$ cat config.mk
export PLATFORM = asap7
export DESIGN_NAME = mux2_arb
export DESIGN_NICKNAME = d
export VERILOG_FILES = /design/src/rtl/mux2_arb_pkg.sv /design/src/rtl/mux2_arb_cnt.sv /design/src/rtl/mux2_arb.sv
export SDC_FILE = /design/constraint.sdc
export NUM_CORES = 1
export LEC_CHECK = 0
export CORE_AREA = 1 1 5.1 5.3
export CORNER = BC
export CTS_CLUSTER_SIZE = 28
export DETAILED_ROUTE_END_ITERATION = 8
export DIE_AREA = 0 0 6.1 6.3
export DONT_BUFFER_PORTS = 1
export SKIP_CTS_REPAIR_TIMING = 1
export SLEW_MARGIN = 0
export SYNTH_ARGS = -nofsm -noshare
export SYNTH_HDL_FRONTEND = slang
export SYNTH_SLANG_ARGS = --single-unit
$ cat constraint.sdc
# times in ps, capacitances in fF
create_clock -name clk -period 135 [get_ports clk]
set_input_delay 0 -clock clk [delete_from_list [all_inputs] [get_ports clk]]
set_output_delay 0 -clock clk [all_outputs]
set_load 0.5 [all_outputs]
$ cat src/rtl/mux2_arb_pkg.sv
// Shared types for the two-requester mux arbiter.
package mux2_arb_pkg;
  localparam int NUM_REQ = 2;

  typedef enum logic [1:0] {
    IDLE = 2'd0,
    GNT0 = 2'd1,
    GNT1 = 2'd2
  } state_t;
endpackage

$ cat src/rtl/mux2_arb_cnt.sv
// Saturating hold counter: counts granted cycles, clears on any arbiter
// state change, sticks at MAX_HOLD-1 and flags it.
module mux2_arb_cnt #(
  parameter int MAX_HOLD = 8
) (
  input  logic clk,
  input  logic rst,
  input  logic clr,
  input  logic en,
  output logic at_max
);
  localparam int W = $clog2(MAX_HOLD);
  localparam logic [W-1:0] TOP = W'(MAX_HOLD - 1);

  logic [W-1:0] cnt;

  // count while a grant is held, restart from zero on every state change
  always_ff @(posedge clk) begin
    if (rst || clr)
      cnt <= '0;
    else if (en && cnt != TOP)
      cnt <= cnt + 1'b1;
  end

  assign at_max = (cnt == TOP);
endmodule

$ cat src/rtl/mux2_arb.sv
// Two-requester round-robin arbiter driving an external mux2 select.
// Optional grant timeout enabled with macro MUX2_ARB_TIMEOUT_EN.
module mux2_arb
  import mux2_arb_pkg::*;
#(
  parameter int MAX_HOLD = 8
) (
  input  logic                 clk,
  input  logic                 rst,
  input  logic [NUM_REQ-1:0]   req,
  input  logic [NUM_REQ-1:0]   last,
  output logic [NUM_REQ-1:0]   grant,
  output logic                 sel,
  output logic                 busy
);
  if (MAX_HOLD < 2 || MAX_HOLD > 255) begin : g_bad_param
    $error("mux2_arb: MAX_HOLD must be in 2..255");
  end

  state_t state;
  logic   rr;     // requester served most recently
  logic   cur;    // index of the current owner (valid in GNT0/GNT1)
  logic   held;   // in a grant state
  logic   tmo;    // forced release due to hold limit
  logic   rel;    // current owner gives up the mux this cycle
  logic   start;  // leaving IDLE this cycle
  logic   go;     // entering a grant state this cycle
  logic   tgt;    // requester that receives the next grant

  assign held  = (state == GNT0) || (state == GNT1);
  assign cur   = (state == GNT1);

`ifdef MUX2_ARB_TIMEOUT_EN
  logic at_max;

  mux2_arb_cnt #(.MAX_HOLD(MAX_HOLD)) u_cnt (
    .clk    (clk),
    .rst    (rst),
    .clr    (start || rel),
    .en     (held),
    .at_max (at_max)
  );

  // only cut a grant short when somebody is actually waiting
  assign tmo = at_max && req[~cur];
`else
  assign tmo = 1'b0;
`endif

  assign rel   = held && (!req[cur] || last[cur] || tmo);
  assign start = (state == IDLE) && (req != '0);
  assign go    = start || (rel && req[~cur]);
  // on a tie in IDLE the requester not served last wins; on release the
  // other requester is the only candidate, which also stops a re-grant
  assign tgt   = (state == IDLE) ? ((req == 2'b11) ? ~rr : req[1]) : ~cur;

  // arbiter FSM with registered outputs; sel keeps its value in IDLE
  always_ff @(posedge clk) begin
    if (rst) begin
      state <= IDLE;
      grant <= '0;
      sel   <= 1'b0;
      busy  <= 1'b0;
      rr    <= 1'b1;
    end else if (!(state inside {IDLE, GNT0, GNT1})) begin
      state <= IDLE;
      grant <= '0;
      busy  <= 1'b0;
    end else if (go) begin
      state <= tgt ? GNT1 : GNT0;
      grant <= tgt ? 2'b10 : 2'b01;
      sel   <= tgt;
      busy  <= 1'b1;
      rr    <= tgt;
    end else if (rel) begin
      state <= IDLE;
      grant <= '0;
      busy  <= 1'b0;
    end
  end
endmodule
==> flow_summary.json, run 1 <==
{
  "grt_pass1_vias": 347,
  "period_needed_ps": 131,
  "status": "finished, violations left",
  "cts_root_buf": "BUFx2",
  "fin_area_sq_um": 6.82,
  "cp_slowest_cell": "DFFHQNx2",
  "r2r_start": "state[0]$_SDFFE_PP0P_",
  "power_density_mw_per_mm2": 29500,
  "post-route-util_pct": 41.6,
  "synthTopCellsByArea": "DFFHQNx1 33%, INVx1 7.9%, OAI21x1 7.9%, OA21x2 6.9%, AO21x1 5.9%",
  "fmax_ghz": 7.61,
  "cts_tree": "done",
  "clkLatencyLatePin_ps": 27,
  "grt_max_degree": 6,
  "coreArea_sq_um": 16.4,
  "netlist_instances": 36,
  "dieArea_sq_um": 38.4,
  "hold_slack_ps": -0.777,
  "post_drt_wl_per_cell_microns": 1.11,
  "maxCapViolations": 0,
  "placed_area_sq_um": 5.69,
  "critPathCaptureType": "register",
  "yosys_warnings": 1,
  "period_share_pct": 97.4,
  "violations": "negative hold slack",
  "crit_arrival_ps": 154,
  "fin_cells": 85,
  "critPathKind": "register to register",
  "clkTransAtPathRegs_ps": 10,
  "yosysTopAreaCell": "DFFHQNx1",
  "worst_pin_slew_ps": 27.5,
  "clkPwrFrac_pct": 31.7,
  "drive_above_1_share_pct": 50.9,
  "seq_area_frac_synth_pct": 32.8,
  "finalSetupViolations": 0,
  "viasPerCell": 4.55,
  "worstSetupStartpointType": "register",
  "fp.dieH_microns": 6.30,
  "rsz0062_at_grt": "true",
  "power_frac_seq_pct": 35.8,
  "netlist_area_sq_um": 4.45,
  "max_stage_delay_ps": 43,
  "first_iter_violations": 0,
  "grt_pass1_wl_microns": 137,
  "grt.total_usage_pct": 3.06,
  "drtPass1Iterations": 1,
  "antenna_left": 0,
  "place_inst": 70,
  "r2r_end": "state[0]$_SDFFE_PP0P_",
  "irDropWorstVdd_mv": 4.52,
  "hold_class": "input pin to register",
  "place_hpwl_microns": 68.2,
  "worst-path-stages": 4,
  "place_congestion": 0.507,
  "p_int_w": 0.000143,
  "swShare_pct": 29.0,
  "power_switching_w": 0.0000583,
  "maxSlewViolCount": 0,
  "finalSetupTns_ps": 0,
  "syn_to_final_growth_pct": 53.4,
  "whs_endpoint": "state[1]$_SDFFE_PP0P_",
  "n_antenna_cell": 0,
  "critPathMaxFanout": 4,
  "rows": 15,
  "total_leakage_power_nw": 3.60,
  "worst_ep_required_time_ps": 158,
  "nNetsFinal": 62,
  "io_buffer_count": 0,
  "drc": 0,
  "overflow": 0,
  "tritoncts.num_buffers": 3,
  "final_common_cell": "BUFx2",
  "r2r_slack_ps": 4,
  "start_util_pct": 27.1,
  "syn_nets": 42,
  "finalClockSkew_ps": 1.09,
  "io_pins": 10,
  "final_cell_mix": "12 x BUFx2, 8 x INVx1, 7 x BUFx3",
  "min_from": "req[1]",
  "max-clock-path-buffers": 2,
  "htreeDepth": 1,
  "slew_headroom_pct": 91.4,
  "power_frac_comb_pct": 32.5,
  "r2r_cells": 4,
  "path_cells": "AND2x4, OA31x2, OA211x2, OA21x2",
  "min_delay_path_depth": 4,
  "die_w_microns": 6.10,
  "vias": 387,
  "clock_sinks": 5,
  "p_total_w": 0.000201,
  "syn_area_per_cell_sq_um": 0.124,
  "ys_ff_latch": 5,
  "synth.top_cell.area_share_pct": 32.8,
  "path_buf_inv": 0,
  "finalHoldViolCount": 1,
  "critPathTopFamily": "compound AO/OA/AOI/OAI gates",
  "wl_microns": 94,
  "ys_types": 17
}
state kept, by name, indices dropped and copies added (netlist names):
signal,count
rr,1
sel,1
state,2
busy,1
per-layer routing:
layer	GRT usage [%]	routed length [microns]
M2	5.81	36
M3	4.80	39
M4	3.33	13
M5	1.52	4
M6	0	0
M7	0	0
worst register-to-register path: stages, from the launching register on:
cell and delay [ps]:
DFFHQNx2 43, AND2x4 17, OA31x2 22, OA211x2 27, OA21x2 18
per-stage QoR:
step	setup slack [ps]	hold WS, ps
3_5_place_dp	-1.13	-3.21
4_1_cts	-1.26	-31.8
6_report	3.55	-0.777
2_1_floorplan	-6.29	-4.19
5_1_grt	-0.607	-0.192
3_3_place_gp	-1.54	-3.25
kinds of logic after synthesis:
kind of cell,count (synthesis),share of synthesized area [%]
buffers and inverters,8,7.87
flip-flops,5,32.8
AND/OR/NAND/NOR,9,21.3
AO/OA/AOI/OAI,14,38.0
how the worst max path moves through the flow:
stage | end | start
final | state[0]$_SDFFE_PP0P_ | state[0]$_SDFFE_PP0P_
after global routing | sel$_SDFFE_PP0P_ | state[0]$_SDFFE_PP0P_
after CTS | state[0]$_SDFFE_PP0P_ | state[0]$_SDFFE_PP0P_
after detailed placement | state[0]$_SDFFE_PP0P_ | state[0]$_SDFFE_PP0P_
after global placement | state[0]$_SDFFE_PP0P_ | state[0]$_SDFFE_PP0P_
after floorplan | sel$_SDFFE_PP0P_ | state[0]$_SDFFE_PP0P_
power groups by stage:
stage                     clock [W]  sequential, W  combinational (W)
after floorplan                   0      0.0000756          0.0000396
after global placement            0      0.0000736          0.0000527
after detailed placement          0      0.0000737          0.0000527
after CTS                 0.0000633      0.0000724          0.0000528
after global routing      0.0000675      0.0000723          0.0000689
final                     0.0000636      0.0000720          0.0000654
cell type report:
cell class	count	area (sq um)
flip-flops and latches	5	1.47
clock buffers	4	0.292
fillers	84	9.58
multi-input cells	23	2.64
inverters	8	0.350
well taps	30	0.875
repair buffers	15	1.20
Yosys cell counts:
cell type,number
AND2x2,2
AND2x4,1
AND3x1,1
AO21x1,3
AO221x1,1
AOI211x1,1
AOI21x1,1
DFFHQNx1,5
INVx1,8
NAND2x1,1
NOR2x1,2
NOR3x1,1
OA211x2,1
OA21x2,3
OA31x2,1
OAI21x1,3
OR5x1,1
(Power assumes the default switching activity.)
==> run 2, diff against run 1 <==
CTS_CLUSTER_SIZE = default   (was 28)
PLACE_DENSITY = 0.44   (was default)
==> run 2 against run 1 <==
The run still ends with negative hold slack unresolved. Maximum frequency is 2.0% lower. Sequential cell count stayed put. Final cell count is 3.5% lower. Power is 1.9% lower. Utilization is 1.2 points lower. Largest power group unchanged. Highest routed layer unchanged.
==> flow_summary.json, run 2 (synthesis results as in run 1) <==
{
  "worst_pin_slew_ps": 31.0,
  "status": "finished, violations left",
  "vias": 376,
  "syn_to_final_growth_pct": 49.2,
  "endpoint": "state[1]$_SDFFE_PP0P_",
  "place_congestion": 0.458,
  "finalClockSkew_ps": 1.07,
  "critPathKind": "register to register",
  "final_common_cell": "BUFx2",
  "fin_area_sq_um": 6.63,
  "largest_reg_flops": 2,
  "finalSetupViolations": 0,
  "nNetsFinal": 59,
  "num-fill-cells": 91,
  "period_share_pct": 99.3,
  "worstSetupStartpointType": "register",
  "seq_area_sq_um": 1.47,
  "max-clock-path-buffers": 2,
  "die_w_microns": 6.10,
  "finalHoldViolCount": 1,
  "io_buffer_count": 0,
  "hold_slack_ps": -0.367,
  "final_cell_mix": "11 x BUFx2, 8 x INVx1, 4 x DFFHQNx1, 4 x BUFx3",
  "start_util_pct": 27.1,
  "critPathMaxFanout": 6,
  "grt_pass1_vias": 384,
  "n_antenna_cell": 0,
  "critPathCaptureType": "register",
  "r2r_start": "state[0]$_SDFFE_PP0P_",
  "period_needed_ps": 134,
  "largest_register": "state",
  "grt.total_usage_pct": 3.10,
  "grt_pass1_wl_microns": 144,
  "multi_input_area_sq_um": 2.64,
  "placed_area_sq_um": 5.69,
  "cts_root_buf": "BUFx2",
  "drc": 0,
  "first_iter_violations": 4,
  "fmax_ghz": 7.46,
  "coreArea_sq_um": 16.4,
  "clkLatencyLatePin_ps": 26,
  "drive_above_1_share_pct": 48.1,
  "htreeDepth": 1,
  "antenna_left": 0,
  "total_leakage_power_nw": 3.44,
  "wl_microns": 89,
  "r2r_cells": 5,
  "io_pins": 10,
  "rows": 15,
  "tritoncts.num_buffers": 3,
  "overflow": 0,
  "worst_ep_required_time_ps": 151,
  "cp-startpoint": "state[0]$_SDFFE_PP0P_",
  "dieArea_sq_um": 38.4,
  "finalSetupTns_ps": 0,
  "cts_tree": "done",
  "clkTransAtPathRegs_ps": 9,
  "hold_class": "input pin to register",
  "viasPerCell": 4.59,
  "crit_arrival_ps": 150,
  "irDropWorstVdd_mv": 4.96,
  "clock_sinks": 5,
  "grt_max_degree": 7,
  "maxSlewViolCount": 0,
  "fp.dieH_microns": 6.30,
  "r2r_end": "state[1]$_SDFFE_PP0P_",
  "drtPass1Iterations": 4,
  "post_drt_wl_per_cell_microns": 1.09,
  "rsz0062_at_grt": "true",
  "power_density_mw_per_mm2": 29700,
  "maxCapViolations": 0,
  "slew_headroom_pct": 90.3,
  "violations": "negative hold slack",
  "place_hpwl_microns": 70.8,
  "r2r_slack_ps": 0.9
}
run 2: changes by cell type in the layout (fill, tap and decap cells not counted), sizes merged:
cell,delta
BUF,-3
run 2: area by class of cell:
| class | count | share of cell area (%) |
|---|---|---|
| Inverter | 8 | 5.27 |
| Timing Repair Buffer | 12 | 15.2 |
| Multi-Input combinational cell | 23 | 39.8 |
| Sequential cell | 5 | 22.2 |
| Tap cell | 30 | 13.2 |
| Clock buffer | 4 | 4.40 |
run 2: metal layers:
metal  track usage (%)  vias to the layer above  wire, microns
M1                   -                      155              -
M2                4.91                      195             31
M4                2.64                       11              6
M7                   0                        -              0
M5                1.96                        0              6
M3                5.86                       15             44
M6                   0                        0              0
run 2: stage by stage:
step                      utilization [%]  total power (W)  hold WS (ps)  setup slack, ps  std cells
after floorplan                         -         0.000115         -4.19            -6.29         36
after global placement               34.7         0.000127         -3.31           -0.140         70
after detailed placement             34.7         0.000127         -3.54           -0.434         70
after CTS                            36.4         0.000189         -32.2           -0.351         74
after global routing                 40.4         0.000204         0.528            -1.43         82
final                                40.4         0.000197        -0.367            0.933         82
run 2: worst min-delay path by stage:
stage,startpoint,end,cells past startpoint
CTS,rst,sel$_SDFFE_PP0P_,1
finish,req[1],state[1]$_SDFFE_PP0P_,4
detailed placement,rst,sel$_SDFFE_PP0P_,1
global placement,rst,sel$_SDFFE_PP0P_,1
floorplan,rst,sel$_SDFFE_PP0P_,1
global route,req[1],state[1]$_SDFFE_PP0P_,4
run 2: where the power goes:
group | internal [W] | leakage (nW) | switching (W)
combinational | 0.0000338 | 2.44 | 0.0000287
sequential | 0.0000678 | 0.819 | 0.00000466
clock | 0.0000388 | 0.174 | 0.0000233
total | 0.000140 | 3.44 | 0.0000567
run 2: worst max-delay path, stage by stage, from the launching register on:
cell	delay (ps)
DFFHQNx2	43
BUFx3	19
INVx1	9
BUFx3	14
OR5x1	31
OAI21x1	7
==> run 3, diff against run 2 <==
ABC_AREA = 1   (was default)
PLACE_DENSITY = 0.52   (was 0.44)
==> run 3 against run 2 <==
The flow finishes with violations (negative setup slack). Critical path type unchanged. Largest power group is now combinational logic. Sequential share of layout area fell by 2.4 points. Die area unchanged. Non-clock buffer count fell by 3. Highest routed layer unchanged. Utilization grew 5.2 points.
==> flow_summary.json, run 3 <==
{
  "status": "finished, violations left",
  "violations": "negative setup slack",
  "worst_pin_slew_ps": 41.0,
  "syn_to_final_growth_pct": 36.0,
  "coreArea_sq_um": 16.4,
  "largest_register": "state",
  "path_common_cell": "NOR2x2",
  "power_density_mw_per_mm2": 50800,
  "tritoncts.num_buffers": 3,
  "htreeDepth": 1,
  "synthTopCellsByArea": "DFFHQNx1 26%, AOI21x1 15%, NAND2x1 14%, NOR2x2 7.9%, INVx1 7.1%",
  "antenna_left": 0,
  "grt_pass1_vias": 412,
  "maxCapViolations": 0,
  "worstSetupStartpointType": "register",
  "fp.dieH_microns": 6.30,
  "synth-async-reset-ratio_pct": 0,
  "nNetsFinal": 69,
  "place_congestion": 0.463,
  "path_cells": "INVx5, NAND2x2, NOR2x2, NOR2x2, AOI21x1, NAND2x2, INVx2, NOR2x2",
  "fin_cells": 92,
  "seq_area_frac_synth_pct": 26.5,
  "synth.top_cell.area_share_pct": 26.5,
  "grt.total_usage_pct": 3.35,
  "clkTransAtPathRegs_ps": 9,
  "finalHoldViolCount": 0,
  "drc": 0,
  "cts_root_buf": "BUFx2",
  "vias": 388,
  "largest_reg_flops": 2,
  "irDropWorstVdd_mv": 9.63,
  "fmax_ghz": 6.58,
  "yosysTopAreaCell": "DFFHQNx1",
  "grt_pass1_wl_microns": 152,
  "post_drt_wl_per_cell_microns": 0.978,
  "cts_tree": "done",
  "yosys_warnings": 1,
  "p_total_w": 0.000381,
  "drive_above_1_share_pct": 43.5,
  "ys_types": 15,
  "start_util_pct": 33.6,
  "viasPerCell": 4.22,
  "syn_area_per_cell_sq_um": 0.112,
  "netlist_instances": 49,
  "maxSlewViolCount": 0,
  "n_antenna_cell": 0,
  "path_buf_inv": 2,
  "finalSetupViolations": 5,
  "dieArea_sq_um": 38.4,
  "period_needed_ps": 152,
  "cp_slowest_cell": "DFFHQNx2",
  "r2r_slack_ps": -17,
  "grt_max_degree": 5,
  "finalClockSkew_ps": 0.865,
  "clkLatencyLatePin_ps": 26,
  "io_buffer_count": 0,
  "syn_nets": 55,
  "critPathTopFamily": "simple AND/OR/NAND/NOR gates",
  "die_w_microns": 6.10,
  "place_hpwl_microns": 76.5,
  "critPathMaxFanout": 4,
  "place_inst": 83,
  "rsz0062_at_grt": "true",
  "rows": 15,
  "period_share_pct": 113,
  "max_stage_delay_ps": 53,
  "worst_ep_required_time_ps": 153,
  "drtPass1Iterations": 2,
  "ys_ff_latch": 5,
  "final_common_cell": "INVx1",
  "crit_arrival_ps": 170,
  "worst_slack_ps": -17.1,
  "max-clock-path-buffers": 2,
  "synthFlopType": "DFFHQNx1",
  "total_leakage_power_nw": 4.30,
  "final_cell_mix": "9 x INVx1, 8 x NAND2x1, 8 x BUFx2",
  "hold_class": "input pin to register",
  "wl_microns": 90,
  "clock_sinks": 5,
  "synth_common_cells": "9 x INVx1, 9 x NAND2x1, 7 x AOI21x1",
  "overflow": 0,
  "io_pins": 10,
  "slew_headroom_pct": 87.2,
  "critPathKind": "register to register",
  "first_iter_violations": 1,
  "netlist_area_sq_um": 5.51,
  "critPathCaptureType": "register",
  "num-fill-cells": 98
}
[run 3: cell count changes in the layout (fill, tap and decap cells not counted), sizes merged, moves of 3 or more]
| cell | previous run | this run |
|---|---|---|
| AOI21 | 1 | 7 |
| BUF | 16 | 13 |
| INV | 8 | 12 |
| NAND2 | 1 | 11 |
| NOR2 | 2 | 7 |
| OA21 | 3 | 0 |
[run 3: cell families (layout without fill, tap and decap cells)]
| group | after synthesis | after routing | synth area share (%) |
|---|---|---|---|
| and+or+nand+nor | 20 | 20 | 37.0 |
| buffers and inverters | 12 | 25 | 11.4 |
| DFF | 5 | 5 | 26.5 |
| AOI/OAI and AO/OA | 12 | 12 | 25.1 |
[run 3: final timing paths]
| kind | start | end | cells past startpoint |
|---|---|---|---|
| setup / recovery | state[1]$_SDFFE_PP0P_ | sel$_SDFFE_PP0P_ | 8 |
| setup reg to reg | state[1]$_SDFFE_PP0P_ | sel$_SDFFE_PP0P_ | 8 |
| hold / removal | req[1] | busy$_SDFFE_PP0P_ | 4 |
| hold reg to reg | rr$_SDFFE_PP1P_ | rr$_SDFFE_PP1P_ | 3 |
[run 3: area by class of cell]
type                       instances  area [sq um]  share of cell area [%]
clock buffer                       4         0.292                    3.89
timing repair buffer               9         0.729                    9.73
sequential                         5          1.49                    19.8
inverter                          12         0.627                    8.37
multi-input combinational         32          3.48                    46.5
tap                               30         0.875                    11.7
[run 3: worst min-delay path, cell delays in order]
cell and delay (ps):
NOR2x1 7, OAI22x1 10, OAI21x1 12, AOI21x1 7
[run 3: metrics by stage]
| stage | hold WS, ps | setup TNS (ps) | cell area (sq um) | setup WS (ps) | utilization, % |
|---|---|---|---|---|---|
| CTS | -28.2 | -65.5 | 7.12 | -19.6 | 43.4 |
| finish | 0.00108 | -62.2 | 7.49 | -17.1 | 45.7 |
| detailed placement | 0.401 | -78.3 | 6.82 | -24.0 | 41.6 |
| global route | 0.830 | -83.1 | 7.49 | -20.5 | 45.7 |
| global placement | 0.273 | -78.8 | 6.82 | -24.3 | 41.6 |
| floorplan | -0.386 | -63.7 | 5.60 | -18.8 | - |
[run 3: power breakdown]
group | internal (W) | total, W | switching [W] | leakage [nW]
sequential | 0.0000910 | 0.000110 | 0.0000195 | 0.869
clock | 0.0000388 | 0.0000623 | 0.0000234 | 0.174
combinational | 0.0000867 | 0.000208 | 0.000121 | 3.25
total | 0.000216 | 0.000381 | 0.000164 | 4.30
[run 3: per-layer routing]
layer  GRT usage [%]  vias to the layer above  wire length, microns
M7                 0                        -                     0
M6                 0                        0                     0
M4              1.61                        6                     8
M5              2.83                        0                     3
M3              6.27                       10                    44
M1                 -                      173                     -
M2              5.83                      199                    33
